This run uses the ASAP7 PDK with modified .lib files. The gates' delay, capacitance and power values were changed, so the results differ from those of the original ASAP7. The other PDK files (.lef, .gds, wire RC) are unchanged.

**src/rtl/matrix_alu_pkg.sv**
```systemverilog
// ---------------------------------------------------------------------------
// matrix_alu_pkg
// Shared definitions for the N x N matrix ALU:
//   - operation codes accepted on the op port (OP_TRANSPOSE .. OP_MUL)
//   - sequencer state encoding (IDLE / RUN / FIN)
//   - helper functions: element-index width and op-code legality
// ---------------------------------------------------------------------------
package matrix_alu_pkg;

  localparam logic [2:0] OP_TRANSPOSE = 3'd0;
  localparam logic [2:0] OP_ADD       = 3'd1;
  localparam logic [2:0] OP_SUB       = 3'd2;
  localparam logic [2:0] OP_HADAMARD  = 3'd3;
  localparam logic [2:0] OP_MUL       = 3'd4;

  typedef enum logic [1:0] {
    ST_IDLE = 2'd0,
    ST_RUN  = 2'd1,
    ST_FIN  = 2'd2
  } state_e;

  // Width of a flat row-major index covering n*n elements.
  function automatic int idx_width(input int n);
    return (n * n > 1) ? $clog2(n * n) : 1;
  endfunction

  // Codes above OP_MUL are reserved and reported through err.
  function automatic logic op_legal(input logic [2:0] op);
    return op <= OP_MUL;
  endfunction

endpackage

```
**src/rtl/matrix_alu_mac.sv**
```systemverilog
// ---------------------------------------------------------------------------
// matrix_alu_mac
// Combinational multiply-accumulate: y_o = (a_i * b_i + acc_i) mod 2^DW.
// Shared by the Hadamard product (acc_i = 0) and the matrix multiply.
// Ports:
//   a_i, b_i  DW-bit unsigned factors
//   acc_i     DW-bit unsigned addend
//   y_o       DW-bit truncated result
// ---------------------------------------------------------------------------
module matrix_alu_mac #(
  parameter int DW = 32
) (
  input  logic [DW-1:0] a_i,
  input  logic [DW-1:0] b_i,
  input  logic [DW-1:0] acc_i,
  output logic [DW-1:0] y_o
);

  // Every operand is DW bits wide, so the product is evaluated in a DW-bit
  // context and keeps only its low DW bits before the wrapping add.
  assign y_o = a_i * b_i + acc_i;

endmodule

```
**src/rtl/matrix_alu_seq.sv**
```systemverilog
// ---------------------------------------------------------------------------
// matrix_alu_seq
// Parametrised N x N matrix ALU with internal operand (A, B) and result (C)
// storage. Operands are loaded element-by-element, an operation is launched
// with start, and C is read back element-by-element.
// Ops: transpose, add, subtract, Hadamard product, sequential multiply.
// Ports:
//   clk, reset          rising-edge clock, asynchronous active-low reset
//   wr_en/wr_sel        operand write strobe, 0 = A, 1 = B
//   wr_idx/wr_data      row-major element index and value
//   op/start            operation code, sampled when start is seen in IDLE
//   busy/done/err       running flag, one-cycle completion pulse, illegal op
//   rd_idx/rd_data      row-major index into C, registered read data
// ---------------------------------------------------------------------------
module matrix_alu_seq
  import matrix_alu_pkg::*;
#(
  parameter  int N     = 3,
  parameter  int DW    = 32,
  localparam int IDX_W = idx_width(N)
) (
  input  logic             clk,
  input  logic             reset,
  input  logic             wr_en,
  input  logic             wr_sel,
  input  logic [IDX_W-1:0] wr_idx,
  input  logic [DW-1:0]    wr_data,
  input  logic [2:0]       op,
  input  logic             start,
  output logic             busy,
  output logic             done,
  output logic             err,
  input  logic [IDX_W-1:0] rd_idx,
  output logic [DW-1:0]    rd_data
);

  localparam int            NN   = N * N;
  localparam int            CW   = $clog2(N);
  localparam logic [CW-1:0] LAST = CW'(N - 1);

  // Operand and result storage.
  logic [DW-1:0] a_q [NN];
  logic [DW-1:0] b_q [NN];
  logic [DW-1:0] c_q [NN];

  // Sequencer state.
  state_e        state_q, state_d;
  logic [2:0]    op_q, op_d;
  logic          err_q, err_d;
  logic [CW-1:0] i_q, i_d;     // result row
  logic [CW-1:0] j_q, j_d;     // result column
  logic [CW-1:0] k_q, k_d;     // inner-product step (multiply only)
  logic [DW-1:0] acc_q, acc_d;
  logic [DW-1:0] rd_data_q;

  logic             is_mul;
  logic             k_last;
  logic             c_we;
  logic [DW-1:0]    result;
  logic [DW-1:0]    mac_a, mac_b, mac_acc, mac_y;
  logic [IDX_W-1:0] ij_idx, ji_idx, ik_idx, kj_idx;

  assign ij_idx = IDX_W'(int'(i_q) * N + int'(j_q));
  assign ji_idx = IDX_W'(int'(j_q) * N + int'(i_q));
  assign ik_idx = IDX_W'(int'(i_q) * N + int'(k_q));
  assign kj_idx = IDX_W'(int'(k_q) * N + int'(j_q));

  assign is_mul = (op_q == OP_MUL);
  // Element-wise ops produce one element per cycle; the multiply only
  // completes an element on the last step of its inner product.
  assign k_last = !is_mul || (k_q == LAST);

  // The accumulator restarts at the first step of every inner product and is
  // unused (zero) for the Hadamard product.
  assign mac_a   = a_q[is_mul ? ik_idx : ij_idx];
  assign mac_b   = b_q[is_mul ? kj_idx : ij_idx];
  assign mac_acc = (is_mul && (k_q != '0)) ? acc_q : '0;

  matrix_alu_mac #(.DW(DW)) u_mac (
    .a_i   (mac_a),
    .b_i   (mac_b),
    .acc_i (mac_acc),
    .y_o   (mac_y)
  );

  // Value written into C[i][j] when c_we is set.
  always_comb begin
    // NOTE: every variable written here gets a default first, so no path can
    // leave it unassigned and infer a latch.
    result = mac_y;
    case (op_q)
      OP_TRANSPOSE: result = a_q[ji_idx];
      OP_ADD:       result = a_q[ij_idx] + b_q[ij_idx];
      OP_SUB:       result = a_q[ij_idx] - b_q[ij_idx];
      default:      result = mac_y;
    endcase
  end

  // Next-state and counter logic.
  always_comb begin
    state_d = state_q;
    op_d    = op_q;
    err_d   = err_q;
    i_d     = i_q;
    j_d     = j_q;
    k_d     = k_q;
    acc_d   = acc_q;
    c_we    = 1'b0;
    case (state_q)
      ST_IDLE: begin
        if (start) begin
          op_d = op;
          i_d  = '0;
          j_d  = '0;
          k_d  = '0;
          if (op_legal(op)) begin
            err_d   = 1'b0;
            state_d = ST_RUN;
          end else begin
            err_d   = 1'b1;
            state_d = ST_FIN;
          end
        end
      end
      ST_RUN: begin
        acc_d = mac_y;
        if (k_last) begin
          c_we = 1'b1;
          k_d  = '0;
          if (j_q == LAST) begin
            j_d = '0;
            if (i_q == LAST) state_d = ST_FIN;
            else             i_d     = i_q + CW'(1);
          end else begin
            j_d = j_q + CW'(1);
          end
        end else begin
          k_d = k_q + CW'(1);
        end
      end
      ST_FIN:  state_d = ST_IDLE;
      default: state_d = ST_IDLE;
    endcase
  end

  // NOTE: sequential blocks use non-blocking assignments so every register
  // samples pre-edge values regardless of statement order.
  always_ff @(posedge clk or negedge reset) begin
    if (!reset) begin
      state_q <= ST_IDLE;
      op_q    <= '0;
      err_q   <= 1'b0;
      i_q     <= '0;
      j_q     <= '0;
      k_q     <= '0;
      acc_q   <= '0;
    end else begin
      state_q <= state_d;
      op_q    <= op_d;
      err_q   <= err_d;
      i_q     <= i_d;
      j_q     <= j_d;
      k_q     <= k_d;
      acc_q   <= acc_d;
    end
  end

  // Operand writes are blocked while running so an op sees frozen inputs;
  // writes with an index past the last element are dropped.
  always_ff @(posedge clk or negedge reset) begin
    if (!reset) begin
      // NOTE: the arrays are reset because their all-zero contents after
      // reset are visible through rd_data; storage without that obligation
      // would be left unreset.
      for (int n = 0; n < NN; n++) begin
        a_q[n] <= '0;
        b_q[n] <= '0;
        c_q[n] <= '0;
      end
    end else begin
      if (wr_en && (state_q != ST_RUN) && (int'(wr_idx) < NN)) begin
        if (wr_sel) b_q[wr_idx] <= wr_data;
        else        a_q[wr_idx] <= wr_data;
      end
      if (c_we) c_q[ij_idx] <= result;
    end
  end

  // Registered read port; out-of-range indices read as zero.
  always_ff @(posedge clk or negedge reset) begin
    if (!reset) rd_data_q <= '0;
    else        rd_data_q <= (int'(rd_idx) < NN) ? c_q[rd_idx] : '0;
  end

  assign busy    = (state_q == ST_RUN);
  assign done    = (state_q == ST_FIN);
  assign err     = err_q;
  assign rd_data = rd_data_q;

endmodule

```
**config.mk**
```make
export PLATFORM = asap7
export DESIGN_NAME = matrix_alu_seq
export DESIGN_NICKNAME = d
export VERILOG_FILES = /design/src/rtl/matrix_alu_pkg.sv /design/src/rtl/matrix_alu_mac.sv /design/src/rtl/matrix_alu_seq.sv
export SDC_FILE = /design/constraint.sdc
export NUM_CORES = 2
export LEC_CHECK = 0
export BC_NLDM_LIB_FILES = /design/modified/asap7sc7p5t_AO_RVT_FF_nldm_211120.lib /design/modified/asap7sc7p5t_INVBUF_RVT_FF_nldm_220122.lib /design/modified/asap7sc7p5t_OA_RVT_FF_nldm_211120.lib /design/modified/asap7sc7p5t_SIMPLE_RVT_FF_nldm_211120.lib /design/modified/asap7sc7p5t_SEQ_RVT_FF_nldm_220123.lib
export BUFFER_PORTS_ARGS = -buffer_cell BUFx2_ASAP7_75t_R
export CORE_UTILIZATION = 60
export CORNER = BC
export DETAILED_ROUTE_END_ITERATION = 6
export GPL_ROUTABILITY_DRIVEN = 0
export GPL_TIMING_DRIVEN = 1
export PLACE_DENSITY = 0.79
export SYNTH_ARGS = -nofsm -noshare
export SYNTH_HDL_FRONTEND = slang
export SYNTH_HIERARCHICAL = 1
export SYNTH_MINIMUM_KEEP_SIZE = 0
export SYNTH_SLANG_ARGS = --single-unit
```
**constraint.sdc**
```tcl
# times in ps, capacitances in fF
create_clock -name clk -period 1770 [get_ports clk]
set_input_delay 354 -clock clk [delete_from_list [all_inputs] [get_ports clk]]
set_output_delay 354 -clock clk [all_outputs]
set_load 2 [all_outputs]
```
**asap7_excerpts/config.mk**
```make
# Some lines of asap7/config.mk
# The design's config.mk overrides what is set with ?=.
export DONT_USE_CELLS          = *x1p*_ASAP7* *xp*_ASAP7*
export DONT_USE_CELLS          += SDF* ICG*
export IO_PLACER_H             ?= M4
export IO_PLACER_V             ?= M5
export PLACE_DENSITY ?= 0.60
export MIN_ROUTING_LAYER       ?= M2
export MIN_CLK_ROUTING_LAYER   ?= M4
export MAX_ROUTING_LAYER       ?= M7
```
**asap7_excerpts/tech.lef**
```lef
# Some lines of asap7/lef/asap7_tech_1x_201209.lef
LAYER M1
  TYPE ROUTING ;
  DIRECTION VERTICAL ;
  PITCH 0.036 ;
  WIDTH 0.018 ;
END M1
LAYER M2
  TYPE ROUTING ;
  DIRECTION HORIZONTAL ;
  WIDTH 0.018 ;
  PITCH 0.045 0.036 ;
END M2
LAYER M3
  TYPE ROUTING ;
  DIRECTION VERTICAL ;
  PITCH 0.036 ;
  WIDTH 0.018 ;
END M3
LAYER M4
  TYPE ROUTING ;
  DIRECTION HORIZONTAL ;
  PITCH 0.048 ;
  WIDTH 0.024 ;
END M4
LAYER M5
  TYPE ROUTING ;
  DIRECTION VERTICAL ;
  PITCH 0.048 ;
  WIDTH 0.024 ;
END M5
LAYER M6
  TYPE ROUTING ;
  DIRECTION HORIZONTAL ;
  PITCH 0.064 ;
  WIDTH 0.032 ;
END M6
LAYER M7
  TYPE ROUTING ;
  DIRECTION VERTICAL ;
  PITCH 0.064 ;
  WIDTH 0.032 ;
  TYPE ROUTING ;
  DIRECTION VERTICAL ;
END M7
# Some lines of asap7/lef/asap7sc7p5t_28_R_1x_220121a.lef
SITE asap7sc7p5t
  CLASS CORE ;
  SIZE 0.054 BY 0.270 ;
END asap7sc7p5t
```
**asap7_excerpts/setRC.tcl**
```tcl
# Some lines of asap7/setRC.tcl
# kohm/um and fF/um, for estimates until the routed wires are extracted.
set_layer_rc -layer M2 -resistance 4.62311E-02 -capacitance 1.84542E-01
set_layer_rc -layer M3 -resistance 3.63251E-02 -capacitance 1.53955E-01
set_layer_rc -layer M4 -resistance 2.03083E-02 -capacitance 1.89434E-01
set_layer_rc -layer M5 -resistance 1.93005E-02 -capacitance 1.71593E-01
set_layer_rc -layer M6 -resistance 1.18619E-02 -capacitance 1.76146E-01
set_layer_rc -layer M7 -resistance 1.25311E-02 -capacitance 1.47030E-01
set_wire_rc -signal -resistance 3.23151E-02 -capacitance 1.73323E-01
set_wire_rc -clock -resistance 5.13971E-02 -capacitance 1.44549E-01
```
**asap7_excerpts/modified/cells.lib**
```liberty
/* Modified .lib (not the original ASAP7 values) */
/* Excerpt of the modified library that the flow read. It holds, for a selection of cell families,
   the type with the most total area after synthesis. It also covers part of the worst setup path
   after layout. Delay tables are given for some arcs of that path, cut to the rows and columns near
   its slews and loads. Where several tables fit an arc's edges, the slowest sets its delay; tables
   that set no delay on this path are left out. Further tables are examples, with their first few
   index points only. All files have the units and conditions of the first. Other cells, attributes
   and tables are omitted. */
/* /design/modified/asap7sc7p5t_AO_RVT_FF_nldm_211120.lib (modified) */
library (asap7sc7p5t_AO_RVT_FF_nldm_211120) {
  delay_model : table_lookup;
  capacitive_load_unit (1,ff);
  leakage_power_unit : "1pW";
  time_unit : "1ps";
  voltage_unit : "1V";
  nom_voltage : 0.77;
  lu_table_template (delay_template_7x7_x1) {
    variable_1 : input_net_transition;
    variable_2 : total_output_net_capacitance;
  }
  power_lut_template (power_template_7x7_x1) {
    variable_1 : input_transition_time;
    variable_2 : total_output_net_capacitance;
  }
  cell (AO21x1_ASAP7_75t_R) {
    area : 0.08748;
    leakage_power () {
      value : 54.9501;
    }
    pin (Y) {
      direction : output;
      function : "(A1 * A2) + (B)";
      max_capacitance : 46.08;
      timing () {
        related_pin : "B";
        timing_sense : positive_unate;
        timing_type : combinational;
        when : "(!A1 * A2)";
        cell_fall (delay_template_7x7_x1) {
          index_1 ("10, 20");
          index_2 ("0.72, 1.44");
          values ( \
            "18.8378, 21.3939", \
            "21.2815, 23.863" \
          );
        }
      }
      internal_power () {
        related_pin : "B";
        when : "(!A1 * !A2)";
        rise_power (power_template_7x7_x1) {
          index_1 ("5, 10, 20");
          index_2 ("0.72, 1.44, 2.88");
          values ( \
            "0.163178, 0.170854, 0.177512", \
            "0.155342, 0.161659, 0.16855", \
            "0.150755, 0.156481, 0.163758" \
          );
        }
      }
    }
    pin (A1) {
      direction : input;
      capacitance : 0.700609;
      rise_capacitance : 0.700609;
      fall_capacitance : 0.691105;
    }
    pin (A2) {
      direction : input;
      capacitance : 0.716615;
      rise_capacitance : 0.716615;
      fall_capacitance : 0.716421;
    }
    pin (B) {
      direction : input;
      capacitance : 0.716943;
      rise_capacitance : 0.708304;
      fall_capacitance : 0.716943;
    }
  }
}
/* /design/modified/asap7sc7p5t_INVBUF_RVT_FF_nldm_220122.lib (modified) */
library (asap7sc7p5t_INVBUF_RVT_FF_nldm_211120) {
  lu_table_template (delay_template_7x7_x1) {
    variable_1 : input_net_transition;
    variable_2 : total_output_net_capacitance;
  }
  cell (BUFx2_ASAP7_75t_R) {
    area : 0.0729;
    leakage_power () {
      value : 51.3174;
    }
    pin (Y) {
      direction : output;
      function : "A";
      max_capacitance : 92.16;
    }
    pin (A) {
      direction : input;
      capacitance : 0.611665;
      rise_capacitance : 0.611665;
      fall_capacitance : 0.611308;
    }
  }
  cell (BUFx3_ASAP7_75t_R) {
    area : 0.08748;
    pin (Y) {
      direction : output;
      function : "A";
      max_capacitance : 92.16;
      timing () {
        related_pin : "A";
        timing_sense : positive_unate;
        timing_type : combinational;
        cell_fall (delay_template_7x7_x1) {
          index_1 ("80, 160, 320");
          index_2 ("46.08, 92.16");
          values ( \
            "68.8466, 106.528", \
            "78.9802, 116.721", \
            "94.1893, 131.948" \
          );
        }
      }
    }
    pin (A) {
      direction : input;
      capacitance : 0.735124;
      rise_capacitance : 0.734968;
      fall_capacitance : 0.735124;
    }
  }
  cell (INVx1_ASAP7_75t_R) {
    area : 0.04374;
    leakage_power () {
      value : 25.4406;
    }
    pin (Y) {
      direction : output;
      function : "!A";
      max_capacitance : 46.08;
      timing () {
        related_pin : "A";
        timing_sense : negative_unate;
        timing_type : combinational;
        cell_rise (delay_template_7x7_x1) {
          index_1 ("20, 40");
          index_2 ("0.72, 1.44, 2.88");
          values ( \
            "6.08044, 8.08822, 11.252", \
            "8.10782, 10.7703, 15.0085" \
          );
        }
      }
    }
    pin (A) {
      direction : input;
      capacitance : 0.704227;
      rise_capacitance : 0.704188;
      fall_capacitance : 0.704227;
    }
  }
}
/* /design/modified/asap7sc7p5t_OA_RVT_FF_nldm_211120.lib (modified) */
library (asap7sc7p5t_OA_RVT_FF_nldm_211120) {
  lu_table_template (delay_template_7x7_x1) {
    variable_1 : input_net_transition;
    variable_2 : total_output_net_capacitance;
  }
  cell (OA211x2_ASAP7_75t_R) {
    area : 0.11664;
    leakage_power () {
      value : 129.647;
    }
    pin (Y) {
      direction : output;
      function : "(A1 * B * C) + (A2 * B * C)";
      max_capacitance : 92.16;
    }
    pin (A1) {
      direction : input;
      capacitance : 0.741397;
      rise_capacitance : 0.735195;
      fall_capacitance : 0.741397;
    }
    pin (A2) {
      direction : input;
      capacitance : 0.781474;
      rise_capacitance : 0.780992;
      fall_capacitance : 0.781474;
    }
    pin (B) {
      direction : input;
      capacitance : 0.598713;
      rise_capacitance : 0.598713;
      fall_capacitance : 0.589499;
    }
    pin (C) {
      direction : input;
      capacitance : 0.612748;
      rise_capacitance : 0.612748;
      fall_capacitance : 0.601625;
    }
  }
  cell (OA31x2_ASAP7_75t_R) {
    area : 0.2187;
    pin (Y) {
      direction : output;
      function : "(A1 * B1) + (A2 * B1) + (A3 * B1)";
      max_capacitance : 92.16;
      timing () {
        related_pin : "A1";
        timing_sense : positive_unate;
        timing_type : combinational;
        cell_fall (delay_template_7x7_x1) {
          index_1 ("10, 20, 40");
          index_2 ("1.44, 2.88, 5.76, 11.52");
          values ( \
            "21.623, 24.6247, 29.6112, 38.2868", \
            "23.5407, 26.5525, 31.5239, 40.213", \
            "26.3529, 29.4588, 34.5049, 43.2702" \
          );
        }
      }
    }
    pin (A1) {
      direction : input;
      capacitance : 1.3383;
      rise_capacitance : 1.31346;
      fall_capacitance : 1.3383;
    }
    pin (A2) {
      direction : input;
      capacitance : 1.3442;
      rise_capacitance : 1.3224;
      fall_capacitance : 1.3442;
    }
    pin (A3) {
      direction : input;
      capacitance : 1.58741;
      rise_capacitance : 1.58741;
      fall_capacitance : 1.58523;
    }
    pin (B1) {
      direction : input;
      capacitance : 0.761945;
      rise_capacitance : 0.761945;
      fall_capacitance : 0.751637;
    }
  }
}
/* /design/modified/asap7sc7p5t_SIMPLE_RVT_FF_nldm_211120.lib (modified) */
library (asap7sc7p5t_SIMPLE_RVT_FF_nldm_250407) {
  lu_table_template (delay_template_7x7) {
    variable_1 : input_net_transition;
    variable_2 : total_output_net_capacitance;
  }
  power_lut_template (power_template_7x7) {
    variable_1 : input_transition_time;
    variable_2 : total_output_net_capacitance;
  }
  cell (AND2x2_ASAP7_75t_R) {
    area : 0.08748;
    cell_leakage_power : 108.754;
    leakage_power () {
      value : 108.754;
    }
    pin (Y) {
      direction : output;
      function : "(A * B)";
      max_capacitance : 92.16;
      internal_power () {
        related_pin : "B";
        rise_power (power_template_7x7) {
          index_1 ("5, 10");
          index_2 ("1.44, 2.88, 5.76");
          values ( \
            "0.583249, 0.602726, 0.621472", \
            "0.574429, 0.591454, 0.612097" \
          );
        }
      }
    }
    pin (A) {
      direction : input;
      capacitance : 0.588148;
      rise_capacitance : 0.588148;
      fall_capacitance : 0.576405;
    }
    pin (B) {
      direction : input;
      capacitance : 0.600091;
      rise_capacitance : 0.599185;
      fall_capacitance : 0.600091;
    }
  }
  cell (AND4x1_ASAP7_75t_R) {
    area : 0.10206;
    pin (Y) {
      direction : output;
      function : "(A * B * C * D)";
      max_capacitance : 46.08;
      timing () {
        related_pin : "C";
        timing_sense : positive_unate;
        timing_type : combinational;
        cell_rise (delay_template_7x7) {
          index_1 ("160, 320");
          index_2 ("11.52, 23.04, 46.08");
          values ( \
            "51.1114, 74.3625, 120.457", \
            "58.0771, 81.3641, 127.487" \
          );
        }
      }
    }
    pin (A) {
      direction : input;
      capacitance : 0.683894;
      rise_capacitance : 0.682644;
      fall_capacitance : 0.683894;
    }
    pin (B) {
      direction : input;
      capacitance : 0.638413;
      rise_capacitance : 0.638413;
      fall_capacitance : 0.627449;
    }
    pin (C) {
      direction : input;
      capacitance : 0.636595;
      rise_capacitance : 0.636595;
      fall_capacitance : 0.624657;
    }
    pin (D) {
      direction : input;
      capacitance : 0.655258;
      rise_capacitance : 0.655258;
      fall_capacitance : 0.642562;
    }
  }
  cell (FAx1_ASAP7_75t_R) {
    area : 0.20412;
    cell_leakage_power : 130.887;
    leakage_power () {
      value : 130.887;
    }
    pin (CON) {
      direction : output;
      function : "(!A * !B) + (!A * !CI) + (!B * !CI)";
      max_capacitance : 46.08;
    }
    pin (SN) {
      direction : output;
      function : "(A * B * !CI) + (A * !B * CI) + (!A * B * CI) + (!A * !B * !CI)";
      max_capacitance : 46.08;
      timing () {
        related_pin : "B";
        timing_sense : non_unate;
        timing_type : combinational;
        cell_fall (delay_template_7x7) {
          index_1 ("5, 10, 20");
          index_2 ("5.76, 11.52");
          values ( \
            "78.5565, 140.869", \
            "79.8999, 142.26", \
            "82.618, 145.1" \
          );
        }
      }
    }
    pin (A) {
      direction : input;
      capacitance : 2.39064;
      rise_capacitance : 2.39064;
      fall_capacitance : 2.38844;
    }
    pin (B) {
      direction : input;
      capacitance : 2.62312;
      rise_capacitance : 2.61929;
      fall_capacitance : 2.62312;
    }
    pin (CI) {
      direction : input;
      capacitance : 1.93201;
      rise_capacitance : 1.92938;
      fall_capacitance : 1.93201;
    }
  }
  cell (NAND2x1_ASAP7_75t_R) {
    area : 0.08748;
    cell_leakage_power : 51.116;
    leakage_power () {
      value : 51.116;
    }
    pin (Y) {
      direction : output;
      function : "(!A) + (!B)";
      max_capacitance : 46.08;
      timing () {
        related_pin : "A";
        timing_sense : negative_unate;
        timing_type : combinational;
        cell_fall (delay_template_7x7) {
          index_1 ("10, 20, 40");
          index_2 ("1.44, 2.88");
          values ( \
            "6.38974, 8.70948", \
            "7.45075, 10.0985", \
            "8.88521, 12.0762" \
          );
        }
      }
    }
    pin (A) {
      direction : input;
      capacitance : 1.48899;
      rise_capacitance : 1.48899;
      fall_capacitance : 1.44253;
    }
    pin (B) {
      direction : input;
      capacitance : 1.49116;
      rise_capacitance : 1.48894;
      fall_capacitance : 1.49116;
    }
  }
  cell (NOR2x1_ASAP7_75t_R) {
    area : 0.08748;
    cell_leakage_power : 43.5793;
    leakage_power () {
      value : 43.5793;
    }
    pin (Y) {
      direction : output;
      function : "(!A * !B)";
      max_capacitance : 46.08;
      timing () {
        related_pin : "A";
        timing_sense : negative_unate;
        timing_type : combinational;
        cell_fall (delay_template_7x7) {
          index_1 ("80, 160");
          index_2 ("1.44, 2.88, 5.76");
          values ( \
            "16.0044, 20.803, 28.5809", \
            "21.0441, 27.2665, 37.5316" \
          );
        }
      }
    }
    pin (A) {
      direction : input;
      capacitance : 1.05676;
      rise_capacitance : 1.02117;
      fall_capacitance : 1.05676;
    }
    pin (B) {
      direction : input;
      capacitance : 1.07106;
      rise_capacitance : 1.07106;
      fall_capacitance : 1.06916;
    }
  }
  cell (OR3x1_ASAP7_75t_R) {
    area : 0.08748;
    cell_leakage_power : 61.8857;
    leakage_power () {
      value : 61.8857;
    }
    pin (Y) {
      direction : output;
      function : "(A) + (B) + (C)";
      max_capacitance : 46.08;
      timing () {
        related_pin : "C";
        timing_sense : positive_unate;
        timing_type : combinational;
        cell_fall (delay_template_7x7) {
          index_1 ("10, 20");
          index_2 ("5.76, 11.52, 23.04");
          values ( \
            "34.4949, 48.0334, 74.4924", \
            "36.1772, 49.7287, 76.1669" \
          );
        }
      }
    }
    pin (A) {
      direction : input;
      capacitance : 0.934784;
      rise_capacitance : 0.934784;
      fall_capacitance : 0.933028;
    }
    pin (B) {
      direction : input;
      capacitance : 0.876857;
      rise_capacitance : 0.860088;
      fall_capacitance : 0.876857;
    }
    pin (C) {
      direction : input;
      capacitance : 0.924163;
      rise_capacitance : 0.905423;
      fall_capacitance : 0.924163;
    }
  }
  cell (TIEHIx1_ASAP7_75t_R) {
    area : 0.04374;
    cell_leakage_power : 0.683228;
    leakage_power () {
      value : 0.683228;
    }
    pin (H) {
      direction : output;
      function : "1";
    }
  }
  cell (XNOR2x2_ASAP7_75t_R) {
    area : 0.16038;
    cell_leakage_power : 135.841;
    leakage_power () {
      value : 135.841;
    }
    pin (Y) {
      direction : output;
      function : "(A * B) + (!A * !B)";
      max_capacitance : 92.16;
      timing () {
        related_pin : "A";
        timing_sense : positive_unate;
        timing_type : combinational;
        when : "B";
        cell_fall (delay_template_7x7) {
          index_1 ("10, 20");
          index_2 ("1.44, 2.88, 5.76");
          values ( \
            "14.243, 16.0558, 19.0355", \
            "15.829, 17.6327, 20.6125" \
          );
        }
      }
    }
    pin (A) {
      direction : input;
      capacitance : 1.29869;
      rise_capacitance : 1.291;
      fall_capacitance : 1.29869;
    }
    pin (B) {
      direction : input;
      capacitance : 1.21721;
      rise_capacitance : 1.21721;
      fall_capacitance : 1.10186;
    }
  }
}
/* /design/modified/asap7sc7p5t_SEQ_RVT_FF_nldm_220123.lib (modified) */
library (asap7sc7p5t_SEQ_RVT_FF_nldm_220123) {
  lu_table_template (delay_template_7x7) {
    variable_1 : input_net_transition;
    variable_2 : total_output_net_capacitance;
  }
  power_lut_template (passive_power_template_7x1) {
    variable_1 : input_transition_time;
  }
  cell (DFFASRHQNx1_ASAP7_75t_R) {
    area : 0.37908;
    leakage_power () {
      value : 123.936;
    }
    pin (QN) {
      direction : output;
      function : "IQN";
      max_capacitance : 46.08;
      timing () {
        related_pin : "CLK";
        timing_sense : non_unate;
        timing_type : rising_edge;
        cell_rise (delay_template_7x7) {
          index_1 ("5, 10, 20");
          index_2 ("11.52, 23.04, 46.08");
          values ( \
            "60.855, 86.7132, 137.514", \
            "62.1679, 87.9707, 138.97", \
            "64.4397, 90.2429, 141.254" \
          );
        }
      }
    }
    pin (CLK) {
      direction : input;
      capacitance : 0.714476;
      rise_capacitance : 0.714476;
      fall_capacitance : 0.7142;
      internal_power () {
        when : "(!D * !RESETN * !SETN * !QN)";
        rise_power (passive_power_template_7x1) {
          index_1 ("5, 10, 20");
          values ( \
            "0.351225, 0.346143, 0.341221" \
          );
        }
      }
    }
    pin (D) {
      direction : input;
      capacitance : 0.885269;
      rise_capacitance : 0.885269;
      fall_capacitance : 0.881126;
    }
    pin (RESETN) {
      direction : input;
      capacitance : 1.14013;
      rise_capacitance : 1.14013;
      fall_capacitance : 1.13643;
    }
    pin (SETN) {
      direction : input;
      capacitance : 1.65353;
      rise_capacitance : 1.6502;
      fall_capacitance : 1.65353;
    }
    ff (IQN,IQNN) {
      clear : "!SETN";
      clocked_on : "CLK";
      next_state : "!D";
      preset : "!RESETN";
    }
  }
}
```
The following results are with the modified .lib, not the original.
* The excerpt's cells in the synthesized netlist
** Instances and area
- DFFASRHQNx1 :: count 940, total area 356.335 sq um
- AND2x2 :: count 1078, total area 94.303 sq um
- AO21x1 :: count 1030, total area 90.104 sq um
- FAx1 :: count 435, total area 88.792 sq um
- NOR2x1 :: count 750, total area 65.610 sq um
- NAND2x1 :: count 675, total area 59.049 sq um
- BUFx2 :: count 707, total area 51.540 sq um
- OA211x2 :: count 390, total area 45.490 sq um
- INVx1 :: count 886, total area 38.754 sq um
- XNOR2x2 :: count 205, total area 32.878 sq um
- OR3x1 :: count 365, total area 31.930 sq um
- AND4x1 :: count 40, total area 4.082 sq um
- OA31x2 :: count 15, total area 3.280 sq um
- BUFx3 :: count 25, total area 2.187 sq um
- TIEHIx1 :: count 1, total area 0.044 sq um
- types not in the excerpt (35) :: count 1373, total area 160.220 sq um
- total :: count 8915, total area 1124.599 sq um

* Worst setup path after layout, arc by arc
Extracted parasitics: loads include the wires, and delays are computed at the effective capacitance, not at the whole load.
** Launch
- Kind :: reg2reg
- Launch clock arrival :: 87.8 ps
** Arc by arc
- DFFASRHQNx1 :: timing arc CLK to QN, transitions rise to rise, wire delay to the input 0.0 ps, input transition 17.0 ps, load capacitance 24.09 fF, arc delay 90.8 ps, arrival at the output 178.6 ps
- NOR2x1 :: timing arc A to Y, transitions rise to fall, wire delay to the input 2.0 ps, input transition 131.2 ps, load capacitance 1.50 fF, arc delay 19.4 ps, arrival at the output 200.1 ps
- INVx1 :: timing arc A to Y, transitions fall to rise, wire delay to the input 0.1 ps, input transition 22.9 ps, load capacitance 2.78 fF, arc delay 11.5 ps, arrival at the output 211.6 ps
- FAx1 :: timing arc B to SN, transitions rise to fall, wire delay to the input 0.2 ps, input transition 15.3 ps, load capacitance 7.25 fF, arc delay 94.1 ps, arrival at the output 306.0 ps
- BUFx3 :: timing arc A to Y, transitions fall to fall, wire delay to the input 1.4 ps, input transition 130.0 ps, load capacitance 66.02 fF, arc delay 64.2 ps, arrival at the output 371.5 ps
- AOI22x1 :: timing arc A1 to Y, transitions fall to rise, wire delay to the input 6.0 ps, input transition 141.7 ps, load capacitance 17.84 fF, arc delay 107.2 ps, arrival at the output 484.7 ps
- AND4x1 :: timing arc C to Y, transitions rise to rise, wire delay to the input 1.4 ps, input transition 162.4 ps, load capacitance 32.32 fF, arc delay 87.6 ps, arrival at the output 573.7 ps
- AO32x2 :: timing arc B1 to Y, transitions rise to rise, wire delay to the input 1.1 ps, input transition 161.4 ps, load capacitance 26.59 fF, arc delay 92.3 ps, arrival at the output 667.1 ps
- BUFx3 :: timing arc A to Y, transitions rise to rise, wire delay to the input 16.1 ps, input transition 120.3 ps, load capacitance 32.05 fF, arc delay 52.7 ps, arrival at the output 735.9 ps
- NAND2x1 :: timing arc B to Y, transitions rise to fall, wire delay to the input 14.2 ps, input transition 89.5 ps, load capacitance 2.73 fF, arc delay 16.5 ps, arrival at the output 766.7 ps
- FAx1 :: timing arc B to CON, transitions fall to rise, wire delay to the input 0.2 ps, input transition 23.9 ps, load capacitance 2.58 fF, arc delay 27.0 ps, arrival at the output 793.8 ps
- FAx1 :: timing arc CON to SN, transitions rise to fall, wire delay to the input 0.0 ps, input transition 41.7 ps, load capacitance 0.93 fF, arc delay 13.5 ps, arrival at the output 807.3 ps
- [... 19 more ...]
- OA31x2 :: timing arc A1 to Y, transitions fall to fall, wire delay to the input 0.6 ps, input transition 17.5 ps, load capacitance 3.83 fF, arc delay 27.3 ps, arrival at the output 1273.7 ps
- OAI21x1 :: timing arc A1 to Y, transitions fall to rise, wire delay to the input 0.9 ps, input transition 19.9 ps, load capacitance 2.98 fF, arc delay 21.6 ps, arrival at the output 1296.2 ps
- AO31x2 :: timing arc A3 to Y, transitions rise to rise, wire delay to the input 0.2 ps, input transition 29.4 ps, load capacitance 3.02 fF, arc delay 24.9 ps, arrival at the output 1321.3 ps
- AO221x1 :: timing arc A1 to Y, transitions rise to rise, wire delay to the input 0.3 ps, input transition 17.6 ps, load capacitance 1.64 fF, arc delay 31.2 ps, arrival at the output 1352.8 ps
- NAND2x1 :: timing arc A to Y, transitions rise to fall, wire delay to the input 0.1 ps, input transition 17.8 ps, load capacitance 2.81 fF, arc delay 9.5 ps, arrival at the output 1362.4 ps
- MAJx2 :: timing arc C to Y, transitions fall to fall, wire delay to the input 0.3 ps, input transition 18.5 ps, load capacitance 1.35 fF, arc delay 20.2 ps, arrival at the output 1382.9 ps
- MAJx2 :: timing arc C to Y, transitions fall to fall, wire delay to the input 0.1 ps, input transition 9.7 ps, load capacitance 2.11 fF, arc delay 19.4 ps, arrival at the output 1402.4 ps
- XNOR2x2 :: timing arc A to Y, transitions fall to fall, wire delay to the input 0.4 ps, input transition 10.6 ps, load capacitance 1.65 fF, arc delay 14.6 ps, arrival at the output 1417.4 ps
- AO222x2 :: timing arc A1 to Y, transitions fall to fall, wire delay to the input 0.1 ps, input transition 6.4 ps, load capacitance 0.81 fF, arc delay 34.1 ps, arrival at the output 1451.6 ps
- AO21x1 :: timing arc B to Y, transitions fall to fall, wire delay to the input 0.1 ps, input transition 14.6 ps, load capacitance 0.97 fF, arc delay 20.9 ps, arrival at the output 1472.5 ps
- OR3x1 :: timing arc C to Y, transitions fall to fall, wire delay to the input 0.0 ps, input transition 10.1 ps, load capacitance 9.45 fF, arc delay 42.4 ps, arrival at the output 1514.9 ps
- OA21x2 :: timing arc A2 to Y, transitions fall to fall, wire delay to the input 1.4 ps, input transition 53.3 ps, load capacitance 1.08 fF, arc delay 32.8 ps, arrival at the output 1549.1 ps
** At the end point
- Arrival :: 1549.2 ps
- Data required time :: 1847.4 ps
- Slack :: 298.2 ps

The following results are with the modified .lib, not the original.
==> results.json <==
{
  "status": "finished, violations left",
  "violations": "max-slew violations",
  "grt_pass1_wl_mm": 44.2,
  "async_flop_share_pct": 100,
  "drc": 0,
  "hold_viol": 0,
  "cts.sinks": 940,
  "synthFlopType": "DFFASRHQNx1",
  "cp_common_cell": "FAx1",
  "drive_gt1_share_pct": 29.9,
  "fin_util_pct": 62.6,
  "clk_latency_ps": 93,
  "r2r_cells": 41,
  "cts_htree_levels": 2,
  "finalCritPeriodShare_pct": 83.2,
  "reg2reg_slack_ps": 298,
  "dieArea_um2": 2050,
  "slowest_delay_ps": 107,
  "routedWlPerCell_um": 3.07,
  "yosysTopAreaCell": "DFFASRHQNx1",
  "period_needed_ps": 1472,
  "crit_path_end_kind": "flop",
  "layout_commonest_cell": "AND2x2",
  "vias": 83600,
  "final.setup_skew_ps": 15.5,
  "critPathRequiredTime_ps": 1847,
  "hp-class": "reg -> reg",
  "crit_start": "i_q[0]$_DFFE_PN0P_",
  "synth-seq-area-share_pct": 31.7,
  "hold_buffers": 0,
  "critPathLaunchType": "flop",
  "syn_inst": 8915,
  "drv_cap": 0,
  "holdPathEnd": "rd_data[27]$_DFF_PN0_",
  "finalSetupViolations": 0,
  "rsz0062_at_grt": "no",
  "synthTopCellsByArea": "DFFASRHQNx1 (32%), AND2x2 (8.4%), AO21x1 (8.0%)",
  "n_antenna_cell": 0,
  "tightestPinTransition_ps": 389,
  "ys_types": 50,
  "design.core.area_um2": 1870,
  "ioPinCount": 83,
  "clk_path_buf_depth": 3,
  "syn_to_final_growth_pct": 4.09,
  "ys_warn_count": 33,
  "drt-pass1-iter-count": 5,
  "path_max_fanout": 53,
  "chipHeight_um": 45.3,
  "grt-ovfl-total": 0,
  "track_usage_pct": 17.2,
  "r2r-start": "i_q[0]$_DFFE_PN0P_",
  "slew-limit-headroom_pct": -21.6,
  "grt_pass1_vias": 74700,
  "dieWidth_um": 45.3,
  "ys_seq_elements": 940,
  "cts-root-buf": "BUFx16f",
  "worstHoldStart": "c_q[27]$_DFFE_PN0P_",
  "path_clk_slew_ps": 19,
  "r2r-end": "c_q[159]$_DFFE_PN0P_",
  "grt_start_max_net_pins": 130,
  "num_rows": 160,
  "dp_hpwl_mm": 20.3,
  "cp.arrival_ps": 1549,
  "postRouteAntennaNets": 0,
  "first_iter_violations": 2361,
  "syn_area_per_cell_um2": 0.126,
  "critPathKind": "reg -> reg",
  "holdPathStages": 1,
  "setup_tns_ps": 0,
  "yosys.area.top_type_share_pct": 31.7,
  "tritoncts": "done",
  "nFillCells": 9478,
  "numPortBuffers": 82,
  "numCtsBuffers": 54,
  "cts_setup_buffers": 0,
  "start_util_pct": 60.2,
  "critPathSlowestCell": "AOI22x1",
  "synth.cell_area_um2": 1120,
  "routed_via_density": 8.53,
  "slew_violations": 133,
  "nets": 9833,
  "clock.fmax_ghz": 0.679,
  "routed_wirelength_mm": 30.1,
  "cts-resized-gates": 0,
  "final_cell_mix": "AND2x2 (1078), AO21x1 (1029), DFFASRHQNx1 (940), TIEHIx1 (940), INVx1 (888)"
}
## worst max path at each step
stage,slack [ps],endpoint,cells after the start
after floorplan,287,c_q[127]$_DFFE_PN0P_,57
after global placement,344,c_q[191]$_DFFE_PN0P_,41
after detailed placement,332,c_q[159]$_DFFE_PN0P_,41
after CTS,328,c_q[159]$_DFFE_PN0P_,41
after global routing,279,c_q[63]$_DFFE_PN0P_,41
final,298,c_q[159]$_DFFE_PN0P_,41
## state kept, by name, summed over array words and instances, names as in the netlist
| register | count |
|---|---|
| err | 1 |
| state_q | 2 |
| b_q | 288 |
| rd_data | 32 |
| k_q | 2 |
| c_q | 288 |
| acc_q | 32 |
| op_q | 3 |
| i_q | 2 |
| j_q | 2 |
| a_q | 288 |
## kinds of logic after synthesis
kind of cell | share of synthesized area [%]
fa+ha+maj | 8.46
buf+inv | 8.40
compound gates | 21.2
other cells | 0.00389
flops | 31.7
xor+xnor | 4.46
simple gates | 25.8
## critical path: cells and delay by family, from the launching register on
| kind | cells | cell delay [ps] |
|---|---|---|
| xor gates and xnor gates | 3 | 51 |
| adders and majority gates | 10 | 362 |
| DFF | 1 | 91 |
| buffers and inverters | 7 | 173 |
| AOI/OAI and AO/OA | 15 | 545 |
| and+or+nand+nor | 6 | 189 |
## metrics by stage
| stage | setup slack, ps | cells | area [µm²] | hold WS, ps |
|---|---|---|---|---|
| after global routing | 279 | 9794 | 1170 | 32.0 |
| after CTS | 328 | 9793 | 1170 | 31.7 |
| final | 298 | 9794 | 1170 | 32.8 |
| after floorplan | 287 | 9854 | 1170 | 35.2 |
| after detailed placement | 332 | 9694 | 1140 | 38.8 |
| after global placement | 344 | 9692 | 1140 | 38.5 |
## cell usage after synthesis, types with 11 or more instances
library cell,number
XOR2x2,102
OA22x2,23
AO222x2,21
OR3x1,365
OR4x1,43
NAND2x1,675
OA211x2,390
NAND3x1,11
AND2x2,1078
INVx1,886
MAJx2,48
OR5x1,12
AO21x1,1030
FAx1,435
NOR2x1,750
OA31x2,15
AOI21x1,48
OR2x2,182
BUFx3,25
OA222x2,22
DFFASRHQNx1,940
AND3x1,97
AO22x1,18
AND4x1,40
XNOR2x2,205
OAI21x1,179
AO32x1,58
AO221x1,14
BUFx2,707
OA21x2,395
## layer usage
metal  global-route usage [%]  up-vias  wire length, µm
M5                       3.59       41             1010
M3                       35.6     8201            14900
M7                     0.0161        -                3
M4                       7.10      716             5690
M1                          -    28100                -
M2                       38.2    46600             8440
M6                     0.0328        4               49
## final cells by class
type	instances	area [µm²]	area share, %
inverters	887	38.8	3.32
clock inverters	29	4.17	0.356
tie cells	940	41.1	3.51
clock buffers	70	27.8	2.37
flip-flops and latches	940	356	30.4
well taps	401	11.7	0.999
multi-input cells	6342	674	57.6
repair buffers	185	16.7	1.42
Power is left out: the tool's default activity adds up to more than one toggle a clock period on the data nets, which glitch-free logic cannot reach.
